==> src/rtl/counter_pkg.sv <==
// Shared definitions for the counter controller and counter-side blocks:
// command opcodes, arbiter FSM states and small opcode classifiers.
package counter_pkg;

  localparam logic [2:0] OP_NOP  = 3'd0;
  localparam logic [2:0] OP_LOAD = 3'd1;
  localparam logic [2:0] OP_INC  = 3'd2;
  localparam logic [2:0] OP_DEC  = 3'd3;
  localparam logic [2:0] OP_SHL  = 3'd4;
  localparam logic [2:0] OP_SHR  = 3'd5;
  localparam logic [2:0] OP_CLR  = 3'd6;
  localparam logic [2:0] OP_WSET = 3'd7;

  typedef enum logic [1:0] {
    ST_IDLE = 2'd0,
    ST_RUN  = 2'd1,
    ST_DONE = 2'd2
  } state_t;

  function automatic logic is_shift(input logic [2:0] op);
    return (op == OP_SHL) || (op == OP_SHR);
  endfunction

  // Commands whose ARG is a repeat count rather than a data value.
  function automatic logic is_repeat(input logic [2:0] op);
    return (op == OP_INC) || (op == OP_DEC) || is_shift(op);
  endfunction

endpackage

==> src/rtl/rr_arb2.sv <==
// Two-way round-robin selector: on a tie the requester not served last wins.
module rr_arb2 (
  input  logic req0,
  input  logic req1,
  input  logic last,
  output logic grant,
  output logic valid
);

  always_comb begin
    valid = req0 | req1;
    grant = (req0 && req1) ? ~last : req1;
  end

endmodule

==> src/rtl/counter_arbiter.sv <==
// Arbitrates counter commands from two requesters and sequences the counter
// control strobes for the winner, repeating INC/DEC/SHL/SHR ARG times.
module counter_arbiter
  import counter_pkg::*;
#(
  parameter int N = 4
) (
  input  logic         C,
  input  logic         R,
  input  logic         REQ0,
  input  logic         REQ1,
  input  logic [2:0]   OP0,
  input  logic [2:0]   OP1,
  input  logic [N-1:0] ARG0,
  input  logic [N-1:0] ARG1,
  input  logic         FILL0,
  input  logic         FILL1,
  output logic         ACK0,
  output logic         ACK1,
  output logic         BUSY,
  output logic         L,
  output logic         INC,
  output logic         DEC,
  output logic         SHL,
  output logic         SHR,
  output logic         CLR,
  output logic [N-1:0] D,
  output logic [N-1:0] W,
  output logic [1:0]   dbg_state
);

  // Handshake: a requester raises REQx with OP/ARG/FILL and holds them
  // stable until its one-cycle ACKx; REQ still high in the IDLE cycle after
  // ACK is taken as a fresh command.

  localparam logic [N-1:0] ONE = {{(N-1){1'b0}}, 1'b1};

  state_t       state;
  logic [2:0]   op_q;
  logic [N-1:0] arg_q;
  logic         fill_q;
  logic         gnt_q;
  logic         last_q;
  logic [N-1:0] cnt_q;
  logic [N-1:0] w_q;

  logic         grant;
  logic         valid;
  logic [2:0]   sel_op;
  logic [N-1:0] sel_arg;
  logic         sel_fill;

  rr_arb2 u_rr (
    .req0  (REQ0),
    .req1  (REQ1),
    .last  (last_q),
    .grant (grant),
    .valid (valid)
  );

  always_comb begin
    sel_op   = grant ? OP1   : OP0;
    sel_arg  = grant ? ARG1  : ARG0;
    sel_fill = grant ? FILL1 : FILL0;
  end

  always_ff @(posedge C or posedge R) begin
    if (R) begin
      state  <= ST_IDLE;
      op_q   <= OP_NOP;
      arg_q  <= '0;
      fill_q <= 1'b0;
      gnt_q  <= 1'b0;
      last_q <= 1'b1;
      cnt_q  <= '0;
      w_q    <= '1;
    end else begin
      case (state)
        ST_IDLE: begin
          if (valid) begin
            op_q   <= sel_op;
            arg_q  <= sel_arg;
            fill_q <= sel_fill;
            gnt_q  <= grant;
            last_q <= grant;
            if (sel_op == OP_NOP || sel_op == OP_WSET) begin
              state <= ST_DONE;
              cnt_q <= '0;
              if (sel_op == OP_WSET) w_q <= sel_arg;
            end else begin
              state <= ST_RUN;
              // A repeat count of zero still performs one step.
              cnt_q <= (is_repeat(sel_op) && sel_arg != '0) ? sel_arg : ONE;
            end
          end
        end
        ST_RUN: begin
          cnt_q <= cnt_q - ONE;
          if (cnt_q == ONE) state <= ST_DONE;
        end
        ST_DONE: state <= ST_IDLE;
        default: state <= ST_IDLE;
      endcase
    end
  end

  // Every output below depends only on registered state.
  logic run;
  always_comb begin
    run  = (state == ST_RUN);
    L    = run && (op_q == OP_LOAD);
    INC  = run && (op_q == OP_INC);
    DEC  = run && (op_q == OP_DEC);
    SHL  = run && (op_q == OP_SHL);
    SHR  = run && (op_q == OP_SHR);
    CLR  = run && (op_q == OP_CLR);
    ACK0 = (state == ST_DONE) && !gnt_q;
    ACK1 = (state == ST_DONE) && gnt_q;
    BUSY = (state != ST_IDLE);
    D    = '0;
    if (run) begin
      if (op_q == OP_LOAD)    D = arg_q;
      else if (is_shift(op_q)) D = {N{fill_q}};
    end
  end

  assign W         = w_q;
  assign dbg_state = state;

endmodule

==> config.mk <==
export PLATFORM = ihp-sg13g2
export DESIGN_NAME = counter_arbiter
export DESIGN_NICKNAME = d
export VERILOG_FILES = /design/src/rtl/counter_pkg.sv /design/src/rtl/rr_arb2.sv /design/src/rtl/counter_arbiter.sv
export SDC_FILE = /design/constraint.sdc
export NUM_CORES = 1
export LEC_CHECK = 0
export ABC_AREA = 1
export BUFFER_PORTS_ARGS = -buffer_cell sg13g2_buf_2
export CORE_ASPECT_RATIO = 1.5
export CORE_MARGIN = 20
export CORE_UTILIZATION = 35
export CTS_CLUSTER_DIAMETER = 100
export DETAILED_ROUTE_END_ITERATION = 10
export PLACE_DENSITY = 0.59
export SLEW_MARGIN = 20
export SYNTH_ARGS = -nofsm -noshare
export SYNTH_HDL_FRONTEND = slang
export SYNTH_SLANG_ARGS = --single-unit
==> constraint.sdc <==
create_clock -name C -period 0.96 [get_ports C]
set_input_delay 0.192 -clock C [delete_from_list [all_inputs] [get_ports C]]
set_output_delay 0.192 -clock C [all_outputs]
set_load 0.05 [all_outputs]
**Word-level counts from Yosys, hierarchy flattened**

Index checks and enable logic that the tools add are counted.

- Register bits: 20
- Bits of input ports: 20
- Output and inout port bits: 19
- Word-level logic and storage cells: 67

- $add $sub $neg: 1
- Eq/ne operators: 16
- Muxes and demuxes: 15
- Bitwise operators: 2
- Reductions and logical operators: 25

Operators with widths:

| operator | count |
|---|---|
| $mux 4 | 7 |
| $eq 3x3->1 const B | 6 |
| $eq 3x2->1 const B | 4 |
| $logic_and 1x1->1 | 10 |
| $pmux 4 s2 | 1 |
| $mux 2 | 3 |
| $reduce_and 2->1 | 3 |
| $logic_or 1x1->1 | 5 |
| $eq 4x1->1 const B | 1 |
| $ne 2x1->1 const B | 2 |
| $pmux 2 s2 | 1 |
| $reduce_and 4->1 | 1 |
| $reduce_bool 2->1 | 2 |
| $reduce_bool 4->1 | 1 |
| $sub 4x1->4 const B | 1 |
| $eq 3x1->1 const B | 1 |
| $logic_not 3->1 | 1 |
| $mux 3 | 1 |
| $eq 2x1->1 const B | 1 |
| $eq 2x2->1 const B | 1 |
| $logic_not 2->1 | 1 |
| $mux 1 | 2 |
| $logic_not 1->1 | 1 |
| $not 1->1 | 1 |
| $or 1x1->1 | 1 |

**Longest topological paths before layout**

Gate-level depths: netlist of run 1.

- Depth after elaboration: 11
- Gate-level depth with buffers: 11
- Mapped depth without buffers: 11

**Hierarchy**

From an unflattened synthesis of run 1, not the netlist that was laid out.

- Cells, all modules: 157
- Area total of the unflattened synthesis: 2171.8 µm²

By module, submodules not included:

| module | instances | cells an instance | area an instance (µm²) | seq. area each (µm²) |
|---|---|---|---|---|
| counter_arbiter | 1 | 154 | 2137.3 | 979.8 |
| rr_arb2 | 1 | 3 | 34.5 | 0.0 |

**Least setup slack after synthesis of run 1**

Ideal clock, no wire load.

- Path kind: register -> output
- Start point: reg state[0] (netlist: dbg_state[0])
- End point: out D[0]
- Data arrival time: 1958 ps
- Required time: 768 ps
- Setup slack: -1190 ps
- Cell stages (with the launch flop): 7
- Path buffers: 0
- Cells stage by stage: dfrbpq_1 inv_1 nor2_2 inv_1 nor4_1 inv_1 o21ai_1

- Word-level cells in the longest chain between the ends: 2

RTL lines:

| item | RTL line | text |
|---|---|---|
| start, declared | counter_arbiter.sv:38 | `state_t state;` |
| start signal, assigned | counter_arbiter.sv:69 | `state <= ST_IDLE;` |
| start signal, assigned | counter_arbiter.sv:87 | `state <= ST_DONE;` |
| start signal, assigned | counter_arbiter.sv:91 | `state <= ST_RUN;` |
| $eq 2x1->1 | counter_arbiter.sv:110 | `run = (state == ST_RUN);` |
| $mux 4 | counter_arbiter.sv:121 | `if (run) begin` |
| end, declared | counter_arbiter.sv:27 | `output logic [N-1:0] D,` |

Every way passes these cells.

**Final worst setup path of run 1**

- Start point: reg state[0] (netlist: dbg_state[0])
- End point: out D[2]

Same word-level chain as after synthesis.

==> impl_metrics.toml, run 1 <==
[global_routing]
grt_pass1_vias = 1385
track_usage = 0.0541
grt_antenna_before_repair = 0
overflow = 0
grt_max_degree = 9
grt_pass1_wl_mm = 8.43

[setup_path]
end_kind = "output port"
critical_path_arrival_ns = 1.01
cp_data_required_time_ns = 0.77
reg2regPathDepth = 9
reg2reg_from = "last_q"
cp_max_fo = 4
critPathKind = "reg -> out"
critPathLaunchType = "flop"
rrSetupSlack_ns = -0.17
r2r_end = "W[2]"

[floorplanning]
die_h_um = 137
die_area_um2 = 14400
dieWidth_um = 105
io_pins = 39
rows = 25
coreArea_um2 = 6080
well_tap_count = 0
start_util = 0.364

[sta]
clock_skew_ns = 0.00298
slew_violations = 0
slew_headroom = 0.932
max_freq_mhz = 830
min_period_ns = 1.20
setup_tns_ns = -3.27
setup_viol = 21
tightest_slew_ns = 0.169
hold_viol_final = 0
drv_fanout = 0
period_share = 1.25
setup_slack_ns = -0.245
rsz0062_at_grt = "yes"

[pwr]
peakVddDrop_mv = 15.2
switchingPower_mw = 1.69
p_leak_nw = 198
switching_share = 0.375
p_per_area_nw_per_um2 = 1400
seq_power_share = 0.410
comb_power_share = 0.495
power_mw = 4.50
power_frac_clock = 0.095
internal_power_mw = 2.81

[cells_and_area]
areaGrowthSynthToFinish_pct = 46.0
fillers = 369
final_common_cell = "buf_1"
fin_util = 0.531
design_area_um2 = 3230
fin_nets = 272
drive_above_1_share = 0.344
layout_common_cells = "35 x buf_1, 33 x buf_2, 27 x inv_1"
n_antenna_cell = 0

[drt]
dr_wl_metal3_mm = 2.06
routedWlPerCell_um = 21.3
metal2_length_mm = 3.24
dr.first_iter.drc_count = 58
via_count = 1311
wl_metal4_um = 84
detail-route-antenna-nets = 0
firstDrtPassIters = 4
viasPerCell = 5.18
drc = 0
drt-total-wl_mm = 5.38

[placement]
place_area_um2 = 2920
place_ws_ns = -0.149
finalWeightedCongestion = 0.536
dp_hpwl_mm = 4.44
port_buffers = 38

[worst_hold_path]
hold_class = "in -> reg"
min-delay-start = "FILL1"
worst_hold_path.endpoint = "fill_q"
worstHoldPathCells = 3

[flow_run]
cap_violations = 0

[synthesis]
yosysWarnings = 1
ys_seq_area_frac = 0.443
synth_area_per_cell_um2 = 13.3
synth.cell_area_um2 = 2210
netlist_instances = 166
ys_seq_elements = 20
syn-num-nets = 186
ys_types = 22

[clocking]
cts_hold_buf = 0
cts-root-buf = "buf_4"
cts_buffers = 5
clk_path_buf_depth = 2
tritoncts = "done"
clk_latency_ns = 0.19
clkSinkCount = 20
clk_pin_slew_ns = 0.04
htreeDepth = 2

[status]
status = "complete, but fails checks"
violations = "negative setup slack"
## logic make-up (layout without fill, tap and decap cells)
| kind of cell | count (synthesis) | in the layout | share of synthesized area |
|---|---|---|---|
| AOI/OAI and AO/OA | 32 | 32 | 0.136 |
| buffers and inverters | 38 | 125 | 0.110 |
| DFF | 20 | 20 | 0.443 |
| and+or+nand+nor | 74 | 74 | 0.297 |
| xor gates and xnor gates | 2 | 2 | 0.0131 |
## flip-flops by register name, summed over array words and instances, names as in the netlist
register	cells
W	4
arg_q	4
cnt_q	4
dbg_state	2
fill_q	1
gnt_q	1
last_q	1
op_q	3
## what timing repair did
| item | in CTS | in global routing |
|---|---|---|
| setup endpoints to repair | 24 | 33 |
| pin swaps | 5 | 5 |
| resized for setup | 22 | 9 |
| setup buffers | 4 | 1 |
## Yosys cell counts
master / count / area [um^2]
nand2_1: 19 / 138
a22oi_1: 4 / 43.4
inv_4: 1 / 10.9
inv_1: 33 / 180
a21oi_1: 16 / 145
nor2_1: 15 / 109
buf_8: 1 / 23.6
buf_4: 1 / 14.5
nand2_2: 7 / 76.2
o21ai_1: 11 / 99.8
nand4_1: 1 / 10.9
a21o_1: 1 / 12.7
dfrbpq_1: 20 / 980
buf_1: 2 / 14.5
xnor2_1: 2 / 29.0
nor2_2: 3 / 32.7
nand2b_2: 1 / 14.5
nor3_1: 3 / 27.2
nand2b_1: 5 / 45.4
nand3b_1: 3 / 38.1
nand3_1: 11 / 99.8
nor4_1: 6 / 65.3
## worst max-delay path: stages (launching register included)
cell and delay, ns:
dfrbpq_2 0.19, inv_2 0.03, nor2_2 0.08, buf_1 0.09, nand4_1 0.12, buf_4 0.12
o21ai_1 0.05, buf_4 0.16
## per-stage QoR
stage | hold slack, ns | instances
after floorplan | 0.274 | 166
final | 0.175 | 253
after CTS | 0.169 | 252
after global placement | 0.293 | 241
after global routing | 0.186 | 253
after detailed placement | 0.293 | 241
## worst max path at each step
stage,start,endpoint,slack (ns)
2_1_floorplan,dbg_state[0],D[0],-0.67
3_3_place_gp,REQ0,W[0],-0.11
3_5_place_dp,REQ0,W[0],-0.15
4_1_cts,dbg_state[0],D[2],-0.27
5_1_grt,dbg_state[0],D[2],-0.32
6_report,dbg_state[0],D[2],-0.24
## metal layers
metal,vias to the layer above,track usage,share of wire
Metal5,-,0,0
Metal4,0,0,0.016
Metal3,17,0.0744,0.38
Metal2,571,0.151,0.60
Metal1,723,-,-
## area by class of cell
class                      count  area [um^2]  share of cell area
sequential                    20          983               0.305
clock buffer                   8         94.3              0.0292
timing repair buffer          83          884               0.274
multi-input combinational    108         1060               0.330
inverter                      34          201              0.0624
## power by group through the flow
stage / Clock [mW] / Combinational [mW] / Sequential [mW]
2_1_floorplan: 0 / 1.21 / 1.90
3_3_place_gp: 0 / 1.96 / 1.85
3_5_place_dp: 0 / 2.00 / 1.87
4_1_cts: 0.437 / 2.19 / 1.85
5_1_grt: 0.460 / 2.44 / 1.88
6_report: 0.427 / 2.23 / 1.85
Note: power is estimated with default switching activity, not from simulation.
==> run 2, diff against run 1 <==
--- a/config.mk
+++ b/config.mk
@@ -13,6 +13,7 @@
 export CTS_CLUSTER_DIAMETER = 100
 export DETAILED_ROUTE_END_ITERATION = 10
 export PLACE_DENSITY = 0.59
+export RECOVER_POWER = 100
 export SLEW_MARGIN = 20
 export SYNTH_ARGS = -nofsm -noshare
 export SYNTH_HDL_FRONTEND = slang
==> run 2 against run 1 <==
Against the previous run:
- the run still ends with negative setup slack unresolved
- maximum frequency barely moved
- core utilization fell by 0.21 points
- die area did not move
- largest power group unchanged
- highest routed layer unchanged
==> impl_metrics.toml, run 2 (synthesis gave the netlist of run 1 again) <==
[setup_path]
end_kind = "output port"
slowest_delay_ns = 0.19
critical_path_arrival_ns = 1.01
critPathLaunchType = "flop"
cp_max_fo = 4
critPathKind = "reg -> out"
cp_slowest_cell = "dfrbpq_2"
crit_top_cell = "buf_4"
worstPathCellList = "inv_2 -> nor2_2 -> buf_1 -> nand4_1 -> buf_4 -> o21ai_1 -> buf_4"
cp_data_required_time_ns = 0.77

[clocking]
clk_path_buf_depth = 2
cts-root-buf = "buf_4"
htreeDepth = 2
clkSinkCount = 20
clk_latency_ns = 0.19
clk_pin_slew_ns = 0.04
cts_buffers = 5
tritoncts = "done"

[drt]
routedWlPerCell_um = 21.2
dr.first_iter.drc_count = 56
firstDrtPassIters = 4
drt-total-wl_mm = 5.37
via_count = 1314
drc = 0
viasPerCell = 5.19
detail-route-antenna-nets = 0

[global_routing]
track_usage = 0.0541
grt_max_degree = 9
grt_pass1_wl_mm = 8.43
overflow = 0
grt_pass1_vias = 1385
grt_antenna_before_repair = 0

[sta]
max_freq_mhz = 830
slew_headroom = 0.909
clock_skew_ns = 0.00410
hold_viol_final = 0
slew_violations = 0
setup_viol = 21
drv_fanout = 0
holdWs_ns = 0.175
setup_slack_ns = -0.245
period_share = 1.25
min_period_ns = 1.20
rsz0062_at_grt = "yes"
tightest_slew_ns = 0.229
setup_tns_ns = -3.32

[placement]
port_buffers = 38
dp_cells = 241
place_area_um2 = 2920
dp_hpwl_mm = 4.44
finalWeightedCongestion = 0.536

[cells_and_area]
final_common_cell = "buf_1"
n_antenna_cell = 0
seq_area_um2 = 983
drive_above_1_share = 0.316
final_cells = 253
areaGrowthSynthToFinish_pct = 45.4
fin_nets = 272
fillers = 374
layout_common_cells = "42 x buf_1, 27 x inv_1, 26 x buf_2"
design_area_um2 = 3210
multiInputGateArea_um2 = 1060

[worst_hold_path]
hold_class = "in -> reg"

[floorplanning]
coreArea_um2 = 6080
die_area_um2 = 14400
rows = 25
start_util = 0.364
dieWidth_um = 105
well_tap_count = 0
die_h_um = 137
io_pins = 39

[pwr]
power_mw = 4.48
p_per_area_nw_per_um2 = 1390
peakVddDrop_mv = 15.2
p_leak_nw = 198

[status]
violations = "negative setup slack"
status = "complete, but fails checks"

[flow_run]
cap_violations = 0
## run 2: cell count changes in the layout (fill, tap and decap cells not counted)
cell / before / now
buf_1: 35 / 42
buf_2: 33 / 26
## run 2: layout make-up
cell class,count,share of cell area
multi-input cells,108,0.331
clock buffers,8,0.0294
flip-flops and latches,20,0.306
repair buffers,83,0.271
inverters,34,0.0627
## run 2: worst max-delay path, delay by kind of cell, from the launching register on
| kind | cells | cell delay (ns) |
|---|---|---|
| DFF | 1 | 0.19 |
| buffers and inverters | 4 | 0.40 |
| and+or+nand+nor | 2 | 0.20 |
| AOI/OAI and AO/OA | 1 | 0.05 |
## run 2: path summary, 6_finish.rpt
kind                       endpoint          from  depth (start not counted)  slack (ns)
max in group asynchronous  arg_q[0]             R                          3        0.34
max reg2reg                    W[2]        last_q                          9       -0.18
max                            D[2]  dbg_state[0]                          7       -0.24
min reg2reg                arg_q[3]      arg_q[3]                          2        0.31
min                          fill_q         FILL1                          3        0.18
min in group asynchronous   op_q[1]             R                          2        0.33
## run 2: timing repair
| item | CTS | global route |
|---|---|---|
| setup buffers | 4 | 1 |
| endpoints found under the setup margin | 24 | 33 |
| resized for setup | 22 | 9 |
| gates cloned | 0 | 0 |
| hold buffers | 0 | 0 |
| pin swaps | 5 | 5 |
## run 2: report_power, final
group / internal (mW) / switching, mW / total (mW)
Clock: 0.227 / 0.201 / 0.428
Combinational: 0.875 / 1.33 / 2.20
Sequential: 1.69 / 0.160 / 1.85
## run 2: per-stage QoR
stage,setup WS (ns),util
6_report,-0.245,0.529
5_1_grt,-0.319,0.529
4_1_cts,-0.265,0.522
3_5_place_dp,-0.149,0.480
3_3_place_gp,-0.115,0.480
2_1_floorplan,-0.672,-
## run 2: layer usage
layer / wire [um] / vias to the layer above / global-route usage
Metal3: 2070 / 15 / 0.0744
Metal4: 72 / 0 / 0
Metal5: 0 / - / 0
Metal1: - / 724 / -
Metal2: 3230 / 575 / 0.151
==> run 3, diff against run 2 <==
--- a/config.mk
+++ b/config.mk
@@ -6,7 +6,7 @@
 export NUM_CORES = 1
 export LEC_CHECK = 0
 export ABC_AREA = 1
-export BUFFER_PORTS_ARGS = -buffer_cell sg13g2_buf_2
+export BUFFER_PORTS_ARGS = -buffer_cell sg13g2_buf_4
 export CORE_ASPECT_RATIO = 1.5
 export CORE_MARGIN = 20
 export CORE_UTILIZATION = 35
@@ -14,6 +14,7 @@
 export DETAILED_ROUTE_END_ITERATION = 10
 export PLACE_DENSITY = 0.59
 export RECOVER_POWER = 100
+export SETUP_SLACK_MARGIN = 0.05
 export SLEW_MARGIN = 20
 export SYNTH_ARGS = -nofsm -noshare
 export SYNTH_HDL_FRONTEND = slang
==> constraint.sdc (replaced) <==
create_clock -name C -period 0.96 [get_ports C]
set_input_delay 0.192 -clock C [delete_from_list [all_inputs] [get_ports C]]
set_output_delay 0.192 -clock C [all_outputs]
set_load 0.02 [all_outputs]
==> run 3 against run 2 <==
Against the previous run:
- the flow still finishes with violations (negative setup slack)
- worst setup slack gained 0.043 ns
- global-route usage grew 0.20 points
- core utilization grew 5.4 points
- power grew 0.19%
- cell count grew 2.8%
- clock skew shrank 0.00077 ns
- final area grew 10%
- highest routed layer unchanged
==> impl_metrics.toml, run 3 (synthesis gave the netlist of run 1 again) <==
[sta]
clock_skew_ns = 0.00334
rsz0062_at_grt = "yes"
setup_slack_ns = -0.201
max_freq_mhz = 861
period_share = 1.21
slew_headroom = 0.912
tightest_slew_ns = 0.220
drv_fanout = 0
min_period_ns = 1.16
hold_viol_final = 0
setup_viol = 28
slew_violations = 0

[drt]
drc = 0
detail-route-antenna-nets = 0
wl_metal4_um = 120
firstDrtPassIters = 5
viasPerCell = 5.30
metal2_length_mm = 3.35
drt-total-wl_mm = 5.63
dr.first_iter.drc_count = 65
via_count = 1377
routedWlPerCell_um = 21.6
dr_wl_metal3_mm = 2.15

[pwr]
power_mw = 4.49
peakVddDrop_mv = 30.4
p_per_area_nw_per_um2 = 1270
p_leak_nw = 180

[global_routing]
overflow = 0
grt_pass1_vias = 1371
track_usage = 0.0561
grt_pass1_wl_mm = 8.84
grt_antenna_before_repair = 0
grt_max_degree = 9

[setup_path]
cp_slowest_cell = "dfrbpq_2"
critPathLaunchType = "flop"
rrSetupSlack_ns = -0.11
cp_max_fo = 4
end_kind = "output port"
cp_data_required_time_ns = 0.77
critical_path_arrival_ns = 0.97
slowest_delay_ns = 0.19
critPathKind = "reg -> out"
worstPathCellList = "inv_2 -> nor2_2 -> inv_2 -> nor4_2 -> inv_2 -> o21ai_1 -> buf_4"
crit_top_cell = "inv_2"

[clocking]
tritoncts = "done"
clk_path_buf_depth = 2
clk_pin_slew_ns = 0.04
htreeDepth = 2
clk_latency_ns = 0.19
cts_hold_buf = 0
cts-root-buf = "buf_4"
cts_buffers = 5
clkSinkCount = 20

[cells_and_area]
drive_above_1_share = 0.412
fin_util = 0.582
n_antenna_cell = 0
areaGrowthSynthToFinish_pct = 60.2
final_cells = 260
layout_common_cells = "39 x buf_1, 38 x buf_4, 28 x inv_1"
fin_nets = 279
final_common_cell = "buf_1"

[placement]
finalWeightedCongestion = 0.523
dp_hpwl_mm = 4.40
dp_cells = 237
port_buffers = 38
place_ws_ns = -0.144

[status]
violations = "negative setup slack"
status = "complete, but fails checks"

[floorplanning]
well_tap_count = 0
start_util = 0.364
coreArea_um2 = 6080
rows = 25
die_area_um2 = 14400
die_h_um = 137
dieWidth_um = 105
io_pins = 39

[flow_run]
cap_violations = 0

[worst_hold_path]
hold_class = "in -> reg"
[run 3: area by class of cell]
type	count	area (um^2)
fillers	370	2540
multi-input cells	108	1150
repair buffers	90	1110
flip-flops and latches	20	987
inverters	34	200
clock buffers	8	94.3
[run 3: where the power goes]
part	switching [mW]	internal [mW]
sequential	0.169	1.70
clock	0.189	0.226
combinational	1.15	1.05
[run 3: worst paths after layout]
check | startpoint | to | depth (start not counted)
max | dbg_state[0] | D[1] | 7
min | FILL1 | fill_q | 3
max reg2reg | last_q | cnt_q[0] | 11
min reg2reg | W[2] | W[2] | 2
max in group asynchronous | R | arg_q[1] | 4
min in group asynchronous | R | dbg_state[0] | 3
[run 3: per-layer routing]
| layer | vias to the layer above | share of wire | global-route usage |
|---|---|---|---|
| Metal3 | 24 | 0.38 | 0.0777 |
| Metal4 | 0 | 0.021 | 0 |
| Metal5 | - | 0 | 0 |
| Metal2 | 614 | 0.60 | 0.156 |
| Metal1 | 739 | - | - |
[run 3: metrics by stage]
stage,hold WS [ns],cell area [um^2],setup TNS (ns)
global placement,0.295,3130,-1.13
CTS,0.169,3380,-2.62
floorplan,0.274,2280,-1.01
detailed placement,0.300,3130,-1.25
finish,0.177,3540,-2.83
global route,0.179,3540,-5.19
[run 3: worst max-delay path: cells and delay by family (launching register included)]
kind,cells,cell delay [ns]
buffers and inverters,4,0.28
flip-flops,1,0.19
AND/OR/NAND/NOR,2,0.19
AO/OA/AOI/OAI,1,0.11
[run 3: repair_timing]
action                     CTS  global route
setup buffers                8             8
resized for setup           24            23
setup endpoints to repair   30            33
pin swaps                   11            14
